$ cat src/rtl/uart_pkg.sv
// uart_pkg: state encoding and parity-mode constants shared by the UART receiver and transmitter.
package uart_pkg;
    typedef enum logic [2:0] {IDLE, START, DATA, PARITY, STOP1, STOP2, BRK_WAIT} state_t;
    localparam logic [1:0] PAR_NONE = 2'b00;
    localparam logic [1:0] PAR_EVEN = 2'b01;
    localparam logic [1:0] PAR_ODD  = 2'b10;
endpackage

$ cat src/rtl/uart_bit_sampler.sv
// uart_bit_sampler: two-flop line synchroniser and 3-sample majority voter around the bit centre.
module uart_bit_sampler #(
    parameter int OVERSAMPLE = 16,
    parameter int TW = $clog2(OVERSAMPLE)
) (
    input  logic          clk,
    input  logic          reset,
    input  logic          baud_tick,
    input  logic          rxd,
    input  logic [TW-1:0] t,
    output logic          synced_rxd,
    output logic          bit_value,
    output logic          bit_strobe
);
    localparam logic [TW-1:0] M0 = TW'(OVERSAMPLE/2 - 1);
    localparam logic [TW-1:0] M1 = TW'(OVERSAMPLE/2);
    localparam logic [TW-1:0] M2 = TW'(OVERSAMPLE/2 + 1);
    logic meta, s0, s1;
    always_ff @(posedge clk or negedge reset) begin
        if (!reset) begin
            {meta, synced_rxd, s0, s1} <= '1;
        end else begin
            {synced_rxd, meta} <= {meta, rxd};
            if (baud_tick && t == M0) s0 <= synced_rxd;
            if (baud_tick && t == M1) s1 <= synced_rxd;
        end
    end
    // third vote is the live synced line, so the result is valid on the M+1 tick itself
    assign bit_value  = (s0 & s1) | (s0 & synced_rxd) | (s1 & synced_rxd);
    assign bit_strobe = baud_tick && t == M2;
endmodule

$ cat src/rtl/uart_rx_ext.sv
// uart_rx_ext: oversampling UART receiver with parity, 1/2 stop bits, break detection and valid/ready output.
module uart_rx_ext
    import uart_pkg::*;
#(
    parameter int DATA_BITS  = 8,
    parameter int OVERSAMPLE = 16
) (
    input  logic                 clk,
    input  logic                 reset,
    input  logic                 baud_tick,
    input  logic                 RxD,
    input  logic [1:0]           parity_mode,
    input  logic                 two_stop,
    output logic [DATA_BITS-1:0] RxData,
    output logic                 rx_valid,
    input  logic                 rx_ready,
    output logic                 Parity_error,
    output logic                 Stop_error,
    output logic                 overrun,
    output logic                 break_det
);
    localparam int TW = $clog2(OVERSAMPLE);
    localparam int CW = $clog2(DATA_BITS + 1);
    localparam logic [TW-1:0] T_LAST = TW'(OVERSAMPLE - 1);
    localparam logic [CW-1:0] N_LAST = CW'(DATA_BITS);
    state_t state, state_n;
    logic [TW-1:0] t;
    logic [CW-1:0] n;
    logic [DATA_BITS-1:0] data;
    logic [1:0] pm;
    logic ts, par_err, par_bit, stop1_low;
    logic synced, bit_value, strobe, bit_end, par_en, complete, is_break, first_stop_low, frame_serr;

    uart_bit_sampler #(.OVERSAMPLE(OVERSAMPLE), .TW(TW)) u_sampler (
        .clk(clk), .reset(reset), .baud_tick(baud_tick), .rxd(RxD), .t(t),
        .synced_rxd(synced), .bit_value(bit_value), .bit_strobe(strobe)
    );

    assign bit_end        = baud_tick && t == T_LAST;
    assign par_en         = pm == PAR_EVEN || pm == PAR_ODD;
    assign first_stop_low = (state == STOP1) ? !bit_value : stop1_low;
    assign frame_serr     = first_stop_low | !bit_value;
    assign is_break       = data == '0 && (!par_en || !par_bit) && first_stop_low;

    always_comb begin
        state_n  = state;
        complete = 1'b0;
        case (state)
            IDLE:     state_n = (baud_tick && !synced) ? START : IDLE;
            START:    state_n = (strobe && bit_value) ? IDLE : bit_end ? DATA : START;
            DATA:     state_n = (bit_end && n == N_LAST) ? (par_en ? PARITY : STOP1) : DATA;
            PARITY:   state_n = bit_end ? STOP1 : PARITY;
            STOP1: begin
                complete = strobe && !ts;
                state_n  = complete ? (is_break ? BRK_WAIT : IDLE) : (bit_end && ts) ? STOP2 : STOP1;
            end
            STOP2: begin
                complete = strobe;
                state_n  = complete ? (is_break ? BRK_WAIT : IDLE) : STOP2;
            end
            BRK_WAIT: state_n = (baud_tick && synced) ? IDLE : BRK_WAIT;
            default:  state_n = IDLE;
        endcase
    end

    always_ff @(posedge clk or negedge reset) begin
        if (!reset) state <= IDLE;
        else        state <= state_n;
    end

    always_ff @(posedge clk or negedge reset) begin
        if (!reset) begin
            {t, n, data, pm, ts, par_err, par_bit, stop1_low} <= '0;
        end else if (baud_tick) begin
            // the detecting tick counts as t=0 of the start bit
            t <= (state_n != state) ? ((state_n == START) ? TW'(1) : '0) : (t == T_LAST) ? '0 : t + 1'b1;
            n <= (state_n != state) ? '0 : (strobe && state == DATA) ? n + 1'b1 : n;
            if (state == IDLE && state_n == START) begin
                pm <= parity_mode;
                ts <= two_stop;
                {par_err, par_bit, stop1_low} <= '0;
            end
            if (strobe && state == DATA) data <= {bit_value, data[DATA_BITS-1:1]};
            if (strobe && state == PARITY) begin
                par_bit <= bit_value;
                par_err <= (pm == PAR_EVEN) ? (^data != bit_value) : (^data == bit_value);
            end
            if (strobe && state == STOP1) stop1_low <= !bit_value;
        end
    end

    always_ff @(posedge clk or negedge reset) begin
        if (!reset) begin
            {rx_valid, RxData, Parity_error, Stop_error, overrun, break_det} <= '0;
        end else begin
            overrun   <= complete && !is_break && rx_valid && !rx_ready;
            break_det <= complete && is_break;
            if (complete && !is_break && !(rx_valid && !rx_ready)) begin
                rx_valid     <= 1'b1;
                RxData       <= data;
                Parity_error <= par_err;
                Stop_error   <= frame_serr;
            end else if (rx_ready) begin
                rx_valid <= 1'b0;
            end
        end
    end
endmodule

$ cat config.mk
export PLATFORM = ihp-sg13g2
export DESIGN_NAME = uart_rx_ext
export DESIGN_NICKNAME = d
export VERILOG_FILES = /design/src/rtl/uart_pkg.sv /design/src/rtl/uart_bit_sampler.sv /design/src/rtl/uart_rx_ext.sv
export SDC_FILE = /design/constraint.sdc
export NUM_CORES = 1
export LEC_CHECK = 0
export ABC_AREA = 1
export ABC_CLOCK_PERIOD_IN_PS = 1800
export BUFFER_PORTS_ARGS = -buffer_cell sg13g2_buf_2
export CORE_MARGIN = 17
export CORE_UTILIZATION = 55
export DETAILED_ROUTE_END_ITERATION = 6
export PLACE_DENSITY = 0.75
export SETUP_SLACK_MARGIN = 0.02
export SYNTH_ARGS = -nofsm -noshare
export SYNTH_HDL_FRONTEND = slang
export SYNTH_SLANG_ARGS = --single-unit
export TNS_END_PERCENT = 1
$ cat constraint.sdc
create_clock -name clk -period 1.8 [get_ports clk]
set_clock_uncertainty 0.1 [all_clocks]
set_input_delay 0.18 -clock clk [delete_from_list [all_inputs] [get_ports clk]]
set_output_delay 0.18 -clock clk [all_outputs]
set_load 0.05 [all_outputs]
==> results of run 1 <==
-- worst reg2reg max path, stage delays in order, from the launching register on --
cell      delay [ns]
dfrbpq_1        0.23
nand2_1         0.09
a21oi_1         0.23
nand2_1         0.09
nand2_1         0.06
nand2_1         0.07
nand2_1         0.04
nand2_1         0.09
nand2_2         0.07
nand2_2         0.05
nand2_2         0.04
nand2_2         0.07
nand2_2         0.07
nand3_1         0.09
nand2_1         0.06
-- state kept, by name, summed over array words and instances, names as in the netlist, 2 cells and up --
register	count
t	4
data	8
state	3
RxData	8
n	4
pm	2
-- layout by cell type, fill, tap and decap left out --
| cell type | n |
|---|---|
| nor3_2 | 1 |
| dfrbpq_1 | 42 |
| nor2_1 | 32 |
| buf_2 | 20 |
| inv_2 | 1 |
| inv_4 | 1 |
| nor2b_1 | 1 |
| xor2_1 | 2 |
| nor2_2 | 9 |
| buf_4 | 9 |
| dlygate4sd3_1 | 1 |
| xnor2_1 | 12 |
| a21oi_1 | 12 |
| or2_1 | 1 |
| a21oi_2 | 1 |
| nand3b_1 | 1 |
| nand3_1 | 19 |
| nor3_1 | 5 |
| mux2_1 | 3 |
| o21ai_1 | 17 |
| nand4_1 | 2 |
| nand2_1 | 52 |
| buf_1 | 14 |
| inv_1 | 30 |
| and2_1 | 1 |
| nand2b_1 | 5 |
| nor2b_2 | 3 |
| nand2_2 | 16 |
-- per-stage QoR --
stage	cells	instance area, µm²	hold slack [ns]	worst slack (ns)	total power, mW
final	313	4470	0.0328	0.231	2.49
after global routing	313	4470	0.0150	0.0259	2.60
after CTS	313	4460	0.0252	0.168	2.49
after detailed placement	297	4280	0.0859	0.188	2.09
after global placement	297	4280	0.0864	0.239	2.07
after floorplan	268	4090	0.0836	0.506	1.97
-- metal layers --
metal	global-route usage (%)	up-vias	share of wire, %	wire, µm
Metal1	-	968	-	-
Metal2	16.1	802	51	3260
Metal3	10.6	41	46	2940
Metal4	0.131	0	3.5	223
Metal5	0	-	0	0
-- timing repair --
| item | 4_1_cts | 5_1_grt |
|---|---|---|
| gates resized for setup | 0 | 1 |
| setup buffers | 0 | 0 |
| endpoints found under the setup margin | 0 | 4 |
| hold endpoints to repair | 1 | 0 |
| hold buffers | 1 | 0 |
-- layout make-up --
cell class | instances | share of cell area [%]
flip-flops and latches | 42 | 46.1
multi-input cells | 195 | 40.2
repair buffers | 35 | 6.70
inverters | 26 | 3.33
clock buffers | 9 | 2.93
clock inverters | 6 | 0.731
-- path summary, 6_finish.rpt --
path                                            from              endpoint  slack (ns)  cells past startpoint
worst max-delay path            u_sampler.synced_rxd                  n[2]        0.23                     14
worst min-delay path                        two_stop                    ts        0.03                      3
worst max register to register  u_sampler.synced_rxd                  n[2]        0.23                     14
worst min register to register        u_sampler.meta  u_sampler.synced_rxd        0.10                      0
max in group asynchronous                      reset                  t[0]        1.21                      2
min in group asynchronous                      reset                 pm[0]        0.06                      1
-- power by group through the flow --
stage	logic [mW]	registers [mW]	clock network, mW
6_report	0.499	1.58	0.408
5_1_grt	0.545	1.60	0.454
4_1_cts	0.497	1.58	0.413
3_5_place_dp	0.489	1.60	0
3_3_place_gp	0.477	1.59	0
2_1_floorplan	0.403	1.57	0
-- cell families (layout without fill, tap and decap cells) --
family          Yosys count  after routing
buf+inv                  31             76
xor+xnor                 14             14
mux                       3              3
simple gates            148            148
flops                    42             42
compound gates           30             30
==> summary.md, run 1 <==
| Metric | Value |
|---|---|
| Simple-gate share of the synthesized area | 30.7% |
| Switching share of power | 23.4% |
| Htree depth | 3 |
| CTS Sinks | 42 |
| Initial DRC count | 69 |
| Initial antenna violation count | 0 |
| Delay of the slowest critical-path stage | 0.23 ns |
| Most frequent cells after synthesis | nand2_1, dfrbpq_1, nor2_1 |
| Top post-synthesis cells by area | dfrbpq_1, nand2_1, nor2_1, nand2_2, xnor2_1 |
| Mapped Nets | 276 |
| DR WL/cell | 20.5 µm |
| Sequential cell area | 2060 µm² |
| WL final | 6430 µm |
| Gr usage total | 6.54% |
| First-pass GRT wire length | 10300 µm |
| Worst-Skew Late Latency | 0.23 ns |
| Crit path cell chain | nand2_1, a21oi_1, nand2_1, nand2_1, nand2_1, nand2_1, nand2_1, nand2_2, nand2_2, nand2_2, nand2_2, nand2_2, nand3_1, nand2_1 |
| Starting Density | 57.2% |
| Largest net degree at the start of global routing | 9 |
| PortBufs | 20 |
| Antenna Violating Nets Remaining | 0 |
| Synth Register Bits | 42 |
| Delay-heaviest family, CP | simple AND/OR/NAND/NOR gates |
| Final setup vio count | 0 |
| RePlAce Congestion | 0.498 |
| CP Launch Type | flip-flop |
| Multi-input gate area | 1800 µm² |
| RSZ-0062 raised after global routing | false |
| Worst-case clock buffer depth | 2 |
| Root Driver | buf_4 |
| Max-fanout violation count | 0 |
| Synth top area share | 50.3% |
| Drt via density | 5.79 |
| DR pass1 iterations | 4 |
| Cell mode on critical path | nand2_1 |
| Synthesized area | 4090 µm² |
| Worst vdd ir | 0.0115 V |
| Num CTS Buffers | 9 |
| Post-synthesis compound-gate area fraction | 6.79% |
| Die X | 120 µm |
| Multiplexer share of the synthesized area | 1.33% |
| Fin crit period | 1.57 ns |
| Crit path max-delay cell type | dfrbpq_1 |
| Critical Path Sink Type | flip-flop |
| Lkg Pwr | 189 nW |
| Slew @ Worst Pin | 0.259 ns |
| Total core area | 7150 µm² |
| XOR/XNOR Fraction of Synth Area | 4.97% |
| FP Rows | 22 |
| Final Hold Fails | 0 |
| Crit-path max FO | 4 |
| Final worst-path cycle share | 87.2% |
| Post-synth top area cell | dfrbpq_1 |
| DIE AREA | 14500 µm² |
| Final TNS setup | 0 ns |
| P_int | 1.91 mW |
| Avg Inst Size Synth | 15.3 µm² |
| TritonCTS clock tree | built |
| Critical path class | flip-flop to flip-flop |
| DP Wirelength | 5000 µm |
| Most common cell in the synthesized netlist | nand2_1 |
| Well Taps | 0 |
| Final Net Count | 317 |
| CP Buf/Inv Count | 0 |
| CP required | 1.81 ns |
| Main synth FF type | dfrbpq_1 |
| Count of cell types in the netlist | 28 |
| Synthesized instance count | 268 |
| I/O pins | 21 |
| Finished Core Util | 62.5% |
| Max Slew Vio Count | 0 |
| Arr. time, crit path | 1.58 ns |
| # diodes | 0 |
| Fillcell total | 377 |
| Fmax achieved | 0.637 GHz |
| Vias | 1811 |
| Comb power frac | 20.0% |
| Synth warnings | 1 |
| Die height | 120 µm |
| Number of global-route vias before repair | 1777 |
| Status | finished clean |
| Clock power share | 16.4% |
| Remaining Overflow, GRT | 0 |
| Register area share after synthesis | 50.3% |
| Layout cell share with drive strength beyond 1 | 19.5% |
| Pwr per Cell Area | 557 nW/µm² |
| Sequential share of power | 63.6% |
| Drc violations | 0 |
| Area Growth Syn to Fin | 9.18% |
| NetSw | 0.584 mW |
| Worst hold path type | input port to flip-flop |
| Clk pin slew, worst setup/hold paths | 0.04 ns |
| Main combinational cell family by area after synthesis | simple AND/OR/NAND/NOR gates |
| MaxCap Viol Count | 0 |
| Max-slew headroom | 89.7% |
Power figures use the tool's default switching activity.
==> run 2, diff against run 1 <==
--- a/config.mk
+++ b/config.mk
@@ -7,11 +7,11 @@
 export LEC_CHECK = 0
 export ABC_AREA = 1
 export ABC_CLOCK_PERIOD_IN_PS = 1800
-export BUFFER_PORTS_ARGS = -buffer_cell sg13g2_buf_2
 export CORE_MARGIN = 17
 export CORE_UTILIZATION = 55
 export DETAILED_ROUTE_END_ITERATION = 6
-export PLACE_DENSITY = 0.75
+export DONT_BUFFER_PORTS = 1
+export PLACE_DENSITY = 0.71
 export SETUP_SLACK_MARGIN = 0.02
 export SYNTH_ARGS = -nofsm -noshare
 export SYNTH_HDL_FRONTEND = slang
==> run 2 against run 1 <==
Clock power hardly changed. Sequential cell count unchanged. First-iteration DRC count is 4.3% higher. Non-clock buffer count down 12. Design area decreased by 1.5%. Global-route usage down 0.086 points. Hold slack got worse by 0.011 ns. Fmax rose by 0.21%. Worst setup slack gained 0.0033 ns. Total power is 0.40% lower.
==> summary.md, run 2 (synthesis gave the netlist of run 1 again) <==
| Metric | Value |
|---|---|
| MaxCap Viol Count | 0 (unchanged) |
| Starting Density | 57.2% (unchanged) |
| CP Launch Type | flip-flop (unchanged) |
| DP Area | 4070 µm² (was 4280 µm²) |
| Arr. time, crit path | 1.57 ns (was 1.58 ns) |
| Crit-path max FO | 8 (was 4) |
| Critical Path Sink Type | flip-flop (unchanged) |
| Final TNS setup | 0 ns (unchanged) |
| Initial DRC count | 72 (was 69) |
| CP Buf/Inv Count | 2 (was 0) |
| Initial antenna violation count | 0 (unchanged) |
| Top Layer Used | Metal4 (unchanged) |
| CP required | 1.80 ns (was 1.81 ns) |
| Final Net Count | 305 (was 317) |
| PortBufs | 0 (was 20) |
| Max-slew headroom | 89.8% (was 89.7%) |
| Final Hold Fails | 0 (unchanged) |
| Final worst-path cycle share | 87.0% (was 87.2%) |
| DR WL/cell | 21.4 µm (was 20.5 µm) |
| Worst-case clock buffer depth | 2 (unchanged) |
| Crit path cell chain | inv_1, nor2_2, nor2b_2, nand3_1, nand2_1, nand2_1, nor2b_2, buf_1, nor2_1, a21oi_1 (was nand2_1, a21oi_1, nand2_1, nand2_1, nand2_1, nand2_1, nand2_1, nand2_2, nand2_2, nand2_2, nand2_2, nand2_2, nand3_1, nand2_1) |
| Worst-Skew Late Latency | 0.24 ns (was 0.23 ns) |
| Delay-heaviest family, CP | simple AND/OR/NAND/NOR gates (unchanged) |
| Clk pin slew, worst setup/hold paths | 0.05 ns (was 0.04 ns) |
| DIE AREA | 14500 µm² (unchanged) |
| Commonest cells after routing, fill and taps aside | nand2_1, dfrbpq_1, nor2_1 (unchanged) |
| Crit path from | t[0] (was u_sampler.synced_rxd) |
| First-pass GRT wire length | 10200 µm (was 10300 µm) |
| Die height | 120 µm (unchanged) |
| Antenna Violating Nets Remaining | 0 (unchanged) |
| DP Wirelength | 4480 µm (was 5000 µm) |
| Worst hold path type | input port to flip-flop (unchanged) |
| Status | finished clean (unchanged) |
| CTS Sinks | 42 (unchanged) |
| Metal4 wire length | 118 µm (was 223 µm) |
| Most common cell after layout, fill and taps aside | nand2_1 (unchanged) |
| TritonCTS clock tree | built (unchanged) |
| # diodes | 0 (unchanged) |
| Pwr per Cell Area | 564 nW/µm² (was 557 nW/µm²) |
| Crit path max-delay cell type | dfrbpq_1 (unchanged) |
| Die X | 120 µm (unchanged) |
| Root Driver | buf_4 (unchanged) |
| I/O pins | 21 (unchanged) |
| RR Startpoint | t[0] (was u_sampler.synced_rxd) |
| Drt via density | 5.80 (was 5.79) |
| Biggest regs | RxData: 8 flops, data: 8 flops (unchanged) |
| Total core area | 7150 µm² (unchanged) |
| Area Growth Syn to Fin | 7.54% (was 9.18%) |
| Htree depth | 3 (unchanged) |
| Fin area | 4400 µm² (was 4470 µm²) |
| Delay of the slowest critical-path stage | 0.25 ns (was 0.23 ns) |
| Hold Startpoint | baud_tick (was two_stop) |
| Number of global-route vias before repair | 1744 (was 1777) |
| Metal2 wire length | 3380 µm (was 3260 µm) |
| RePlAce Congestion | 0.470 (was 0.498) |
| DR pass1 iterations | 4 (unchanged) |
| Max-fanout violation count | 0 (unchanged) |
| RSZ-0062 raised after global routing | false (unchanged) |
| Slew @ Worst Pin | 0.256 ns (was 0.259 ns) |
| Num CTS Buffers | 9 (unchanged) |
| Final setup vio count | 0 (unchanged) |
| Min Hold Slack | 0.0213 ns (was 0.0328 ns) |
| Fmax achieved | 0.639 GHz (was 0.637 GHz) |
| Final total power | 2.48 mW (was 2.49 mW) |
| WL final | 6430 µm (about the same) |
| Fin crit period | 1.57 ns (about the same) |
| Setup Fix Bufs, Post-CTS | 0 (unchanged) |
| Max Slew Vio Count | 0 (unchanged) |
| Worst vdd ir | 0.00396 V (was 0.0115 V) |
| Drc violations | 0 (unchanged) |
| Layout cell share with drive strength beyond 1 | 14.0% (was 19.5%) |
| Finished Layout Cells | 301 (was 313) |
| Vias | 1745 (was 1811) |
| Fillcell total | 385 (was 377) |
| Critical path class | flip-flop to flip-flop (unchanged) |
| FP Rows | 22 (unchanged) |
| Remaining Overflow, GRT | 0 (unchanged) |
| Metal3 WL | 2940 µm (about the same) |
| Gr usage total | 6.45% (was 6.54%) |
| Well Taps | 0 (unchanged) |
| Largest net degree at the start of global routing | 43 (was 9) |
| Placed Cells incl. Taps | 272 (was 297) |
| Lkg Pwr | 192 nW (was 189 nW) |
-- run 2: report_power, final --
group	internal [mW]	switching, mW	total [mW]
sequential	1.47	0.112	1.58
combinational	0.245	0.241	0.486
clock	0.194	0.216	0.410
-- run 2: through the flow --
step	setup slack, ns	utilization, %
detailed placement	0.146	56.9
global placement	0.202	56.9
global route	0.0367	61.6
floorplan	0.506	-
CTS	0.129	60.8
finish	0.234	61.6
-- run 2: cell type report --
class                      instances  area (µm²)  area share [%]
clock buffer                       9         131            2.97
clock inverter                     6        32.7           0.743
inverter                          26         149            3.38
multi-input combinational        195        1800            40.8
sequential                        42        2060            46.8
timing repair buffer              23         232            5.28
-- run 2: worst paths after layout --
path / end / slack, ns / cells past startpoint
max: RxData[4] / 0.23 / 10
max in group asynchronous: pm[0] / 0.54 / 4
min reg2reg: u_sampler.synced_rxd / 0.10 / 0
min: t[1] / 0.02 / 3
max reg2reg: RxData[4] / 0.23 / 10
min in group asynchronous: ts / 0.47 / 2
-- run 2: what timing repair did --
action                                  in CTS  in global routing
endpoints found under the hold margin       50                  0
gates resized for setup                      0                  1
hold buffers                                 7                  0
endpoints found under the setup margin       0                  6
-- run 2: worst min-delay path: stages --
cell and delay, ns:
a21oi_1 0.05, nand2b_1 0.07, nor2_1 0.03
-- run 2: metal layers --
metal,vias to the layer above,global-route usage [%]
Metal1,945,-
Metal5,-,0
Metal3,17,10.2
Metal2,783,16.4
Metal4,0,0
==> run 3, diff against run 2 <==
--- a/config.mk
+++ b/config.mk
@@ -8,10 +8,11 @@
 export ABC_AREA = 1
 export ABC_CLOCK_PERIOD_IN_PS = 1800
 export CORE_MARGIN = 17
-export CORE_UTILIZATION = 55
+export CORE_UTILIZATION = 44
 export DETAILED_ROUTE_END_ITERATION = 6
 export DONT_BUFFER_PORTS = 1
-export PLACE_DENSITY = 0.71
+export PLACE_DENSITY = 0.59
+export RECOVER_POWER = 50
 export SETUP_SLACK_MARGIN = 0.02
 export SYNTH_ARGS = -nofsm -noshare
 export SYNTH_HDL_FRONTEND = slang
==> run 3 against run 2 <==
Register-to-register slack lost 0.03 ns. Critical endpoint is now RxData[2]. Hold slack gained 0.021 ns. Sequential share of layout area grew 0.058 points. Sequential cell count is the same. Sequential power is essentially flat.
==> summary.md, run 3 (synthesis gave the netlist of run 1 again) <==
| Metric | Value |
|---|---|
| FP Rows | 25 (was 22) |
| Setup Fix Bufs, Post-CTS | 0 (unchanged) |
| Crit-path max FO | 8 (unchanged) |
| Drc violations | 0 (unchanged) |
| MaxCap Viol Count | 0 (unchanged) |
| Worst-case clock buffer depth | 2 (unchanged) |
| R2R depth | 11 (was 10) |
| Status | finished clean (unchanged) |
| First-pass GRT wire length | 10200 µm (about the same) |
| Gr usage total | 5.36% (was 6.45%) |
| Commonest cells after routing, fill and taps aside | nand2_1, dfrbpq_1, nor2_1 (unchanged) |
| WL final | 6470 µm (was 6430 µm) |
| DIE AREA | 17000 µm² (was 14500 µm²) |
| Final TNS setup | 0 ns (unchanged) |
| Biggest regs | RxData: 8 flops, data: 8 flops (unchanged) |
| Final total power | 2.47 mW (was 2.48 mW) |
| Critical path class | flip-flop to flip-flop (unchanged) |
| Layout cell share with drive strength beyond 1 | 13.6% (was 14.0%) |
| Final Hold Fails | 0 (unchanged) |
| Worst-Skew Late Latency | 0.23 ns (was 0.24 ns) |
| Initial DRC count | 115 (was 72) |
| Metal2 usage in global routing | 12.5% (was 16.4%) |
| PortBufs | 0 (unchanged) |
| Initial antenna violation count | 0 (unchanged) |
| Largest net degree at the start of global routing | 43 (unchanged) |
| Metal4 usage | 0% (unchanged) |
| Crit path max-delay cell type | dfrbpq_1 (unchanged) |
| I/O pins | 21 (unchanged) |
| Drt via density | 5.78 (was 5.80) |
| Fmax achieved | 0.626 GHz (was 0.639 GHz) |
| Hold endpoint | t[2] (was t[1]) |
| Critical Path Sink Type | flip-flop (unchanged) |
| RePlAce Congestion | 0.467 (was 0.470) |
| Worst hold path type | input port to flip-flop (unchanged) |
| Max-fanout violation count | 0 (unchanged) |
| DR pass1 iterations | 4 (unchanged) |
| Die height | 130 µm (was 120 µm) |
| R2r endpoint | RxData[2] (was RxData[4]) |
| Well Taps | 0 (unchanged) |
| Lkg Pwr | 307 nW (was 192 nW) |
| Clock power share | 16.6% (was 16.5%) |
| Hold Startpoint | baud_tick (unchanged) |
| Worst vdd ir | 0.00733 V (was 0.00396 V) |
| Root Driver | buf_4 (unchanged) |
| Final worst-path cycle share | 88.8% (was 87.0%) |
| Final Net Count | 305 (unchanged) |
| Number of global-route vias before repair | 1744 (unchanged) |
| Most common cell after layout, fill and taps aside | nand2_1 (unchanged) |
| Antenna Violating Nets Remaining | 0 (unchanged) |
| Crit path cell chain | inv_1, nor2_2, nor2b_2, nand2_1, nand2_1, nand2_1, nor2b_1, buf_2, buf_2, nor2_1, a21oi_1 (was inv_1, nor2_2, nor2b_2, nand3_1, nand2_1, nand2_1, nor2b_2, buf_1, nor2_1, a21oi_1) |
| Top Usage Layer GRT | Metal2 (unchanged) |
| Switching share of power | 22.8% (was 23.0%) |
| CP Launch Type | flip-flop (unchanged) |
| RR Startpoint | t[0] (unchanged) |
| Slew @ Worst Pin | 0.251 ns (was 0.256 ns) |
| Delay of the slowest critical-path stage | 0.25 ns (about the same) |
| Clk pin slew, worst setup/hold paths | 0.05 ns (about the same) |
| Arr. time, crit path | 1.60 ns (was 1.57 ns) |
| Final setup vio count | 0 (unchanged) |
| DP Wirelength | 4530 µm (was 4480 µm) |
| Fin crit period | 1.60 ns (was 1.57 ns) |
| Max-slew headroom | 90.0% (was 89.8%) |
| Htree depth | 3 (unchanged) |
| Area Growth Syn to Fin | 7.41% (was 7.54%) |
| Starting Density | 45.1% (was 57.2%) |
| GR Layer Usage Metal3 | 9.29% (was 10.2%) |
| Min Hold Slack | 0.0426 ns (was 0.0213 ns) |
| Die X | 130 µm (was 120 µm) |
| TritonCTS clock tree | built (unchanged) |
| WHS Path Cells | 3 (unchanged) |
| CTS Sinks | 42 (unchanged) |
| Pwr per Cell Area | 563 nW/µm² (was 564 nW/µm²) |
| P_int | 1.91 mW (about the same) |
| NetSw | 0.563 mW (was 0.569 mW) |
| Vias | 1740 (was 1745) |
| # diodes | 0 (unchanged) |
| DR WL/cell | 21.5 µm (was 21.4 µm) |
| Sequential share of power | 63.9% (about the same) |
| Cell mode on critical path | nand2_1 |
| RSZ-0062 raised after global routing | false (unchanged) |
| Num CTS Buffers | 9 (unchanged) |
| R2R setup slack | 0.20 ns (was 0.23 ns) |
| Remaining Overflow, GRT | 0 (unchanged) |
| Max Slew Vio Count | 0 (unchanged) |
| CP required | 1.80 ns (about the same) |
| Comb power frac | 19.5% (was 19.6%) |
| Total core area | 9070 µm² (was 7150 µm²) |
## run 3: changes by cell type in the layout (fill, tap and decap cells not counted)
cell     change
nand2_2      -1
nor2b_2      -1
nand2_1      +1
nor2b_1      +1
buf_1        -1
buf_2        +1
## run 3: worst max-delay path by stage
stage                end  startpoint  slack [ns]
5_1_grt        RxData[2]        t[0]        0.05
4_1_cts        RxData[2]    state[2]        0.15
2_1_floorplan       t[0]    state[2]        0.51
3_3_place_gp   RxData[4]    state[2]        0.22
6_report       RxData[2]        t[0]        0.20
3_5_place_dp   RxData[2]    state[2]        0.15
## run 3: timing repair
action | in CTS | in global routing
gates resized for setup | 0 | 1
endpoints found under the hold margin | 50 | 0
setup endpoints to repair | 0 | 3
hold buffers | 7 | 0
## run 3: area by class of cell
class,instances,area [µm²]
Timing Repair Buffer,23,234
Multi-Input combinational cell,195,1790
Clock inverter,6,32.7
Fill cell,551,4680
Sequential cell,42,2060
Inverter,26,149
Clock buffer,9,131
## run 3: metrics by stage
stage	std cells	utilization [%]	worst slack (ns)	cell area (µm²)
6_report	301	48.4	0.201	4390
4_1_cts	293	47.8	0.150	4340
2_1_floorplan	268	-	0.506	4090
3_5_place_dp	271	44.7	0.153	4060
3_3_place_gp	271	44.7	0.223	4060
5_1_grt	301	48.4	0.0547	4390
## run 3: power by group through the flow
stage / Sequential [mW] / Combinational, mW / Clock (mW)
final: 1.58 / 0.482 / 0.411
after global routing: 1.60 / 0.543 / 0.458
after CTS: 1.58 / 0.483 / 0.426
after detailed placement: 1.60 / 0.458 / 0
after global placement: 1.60 / 0.455 / 0
after floorplan: 1.57 / 0.403 / 0
## run 3: per-layer routing
layer	part of all wire (%)	routed length, µm
Metal5	0	0
Metal4	1.6	105
Metal3	50	3260
Metal2	48	3100
## run 3: critical path: cells and delay by family (launching register included)
family / cells / cell delay (ns)
flops: 1 / 0.25
simple gates: 7 / 0.67
buf+inv: 3 / 0.38
compound gates: 1 / 0.07
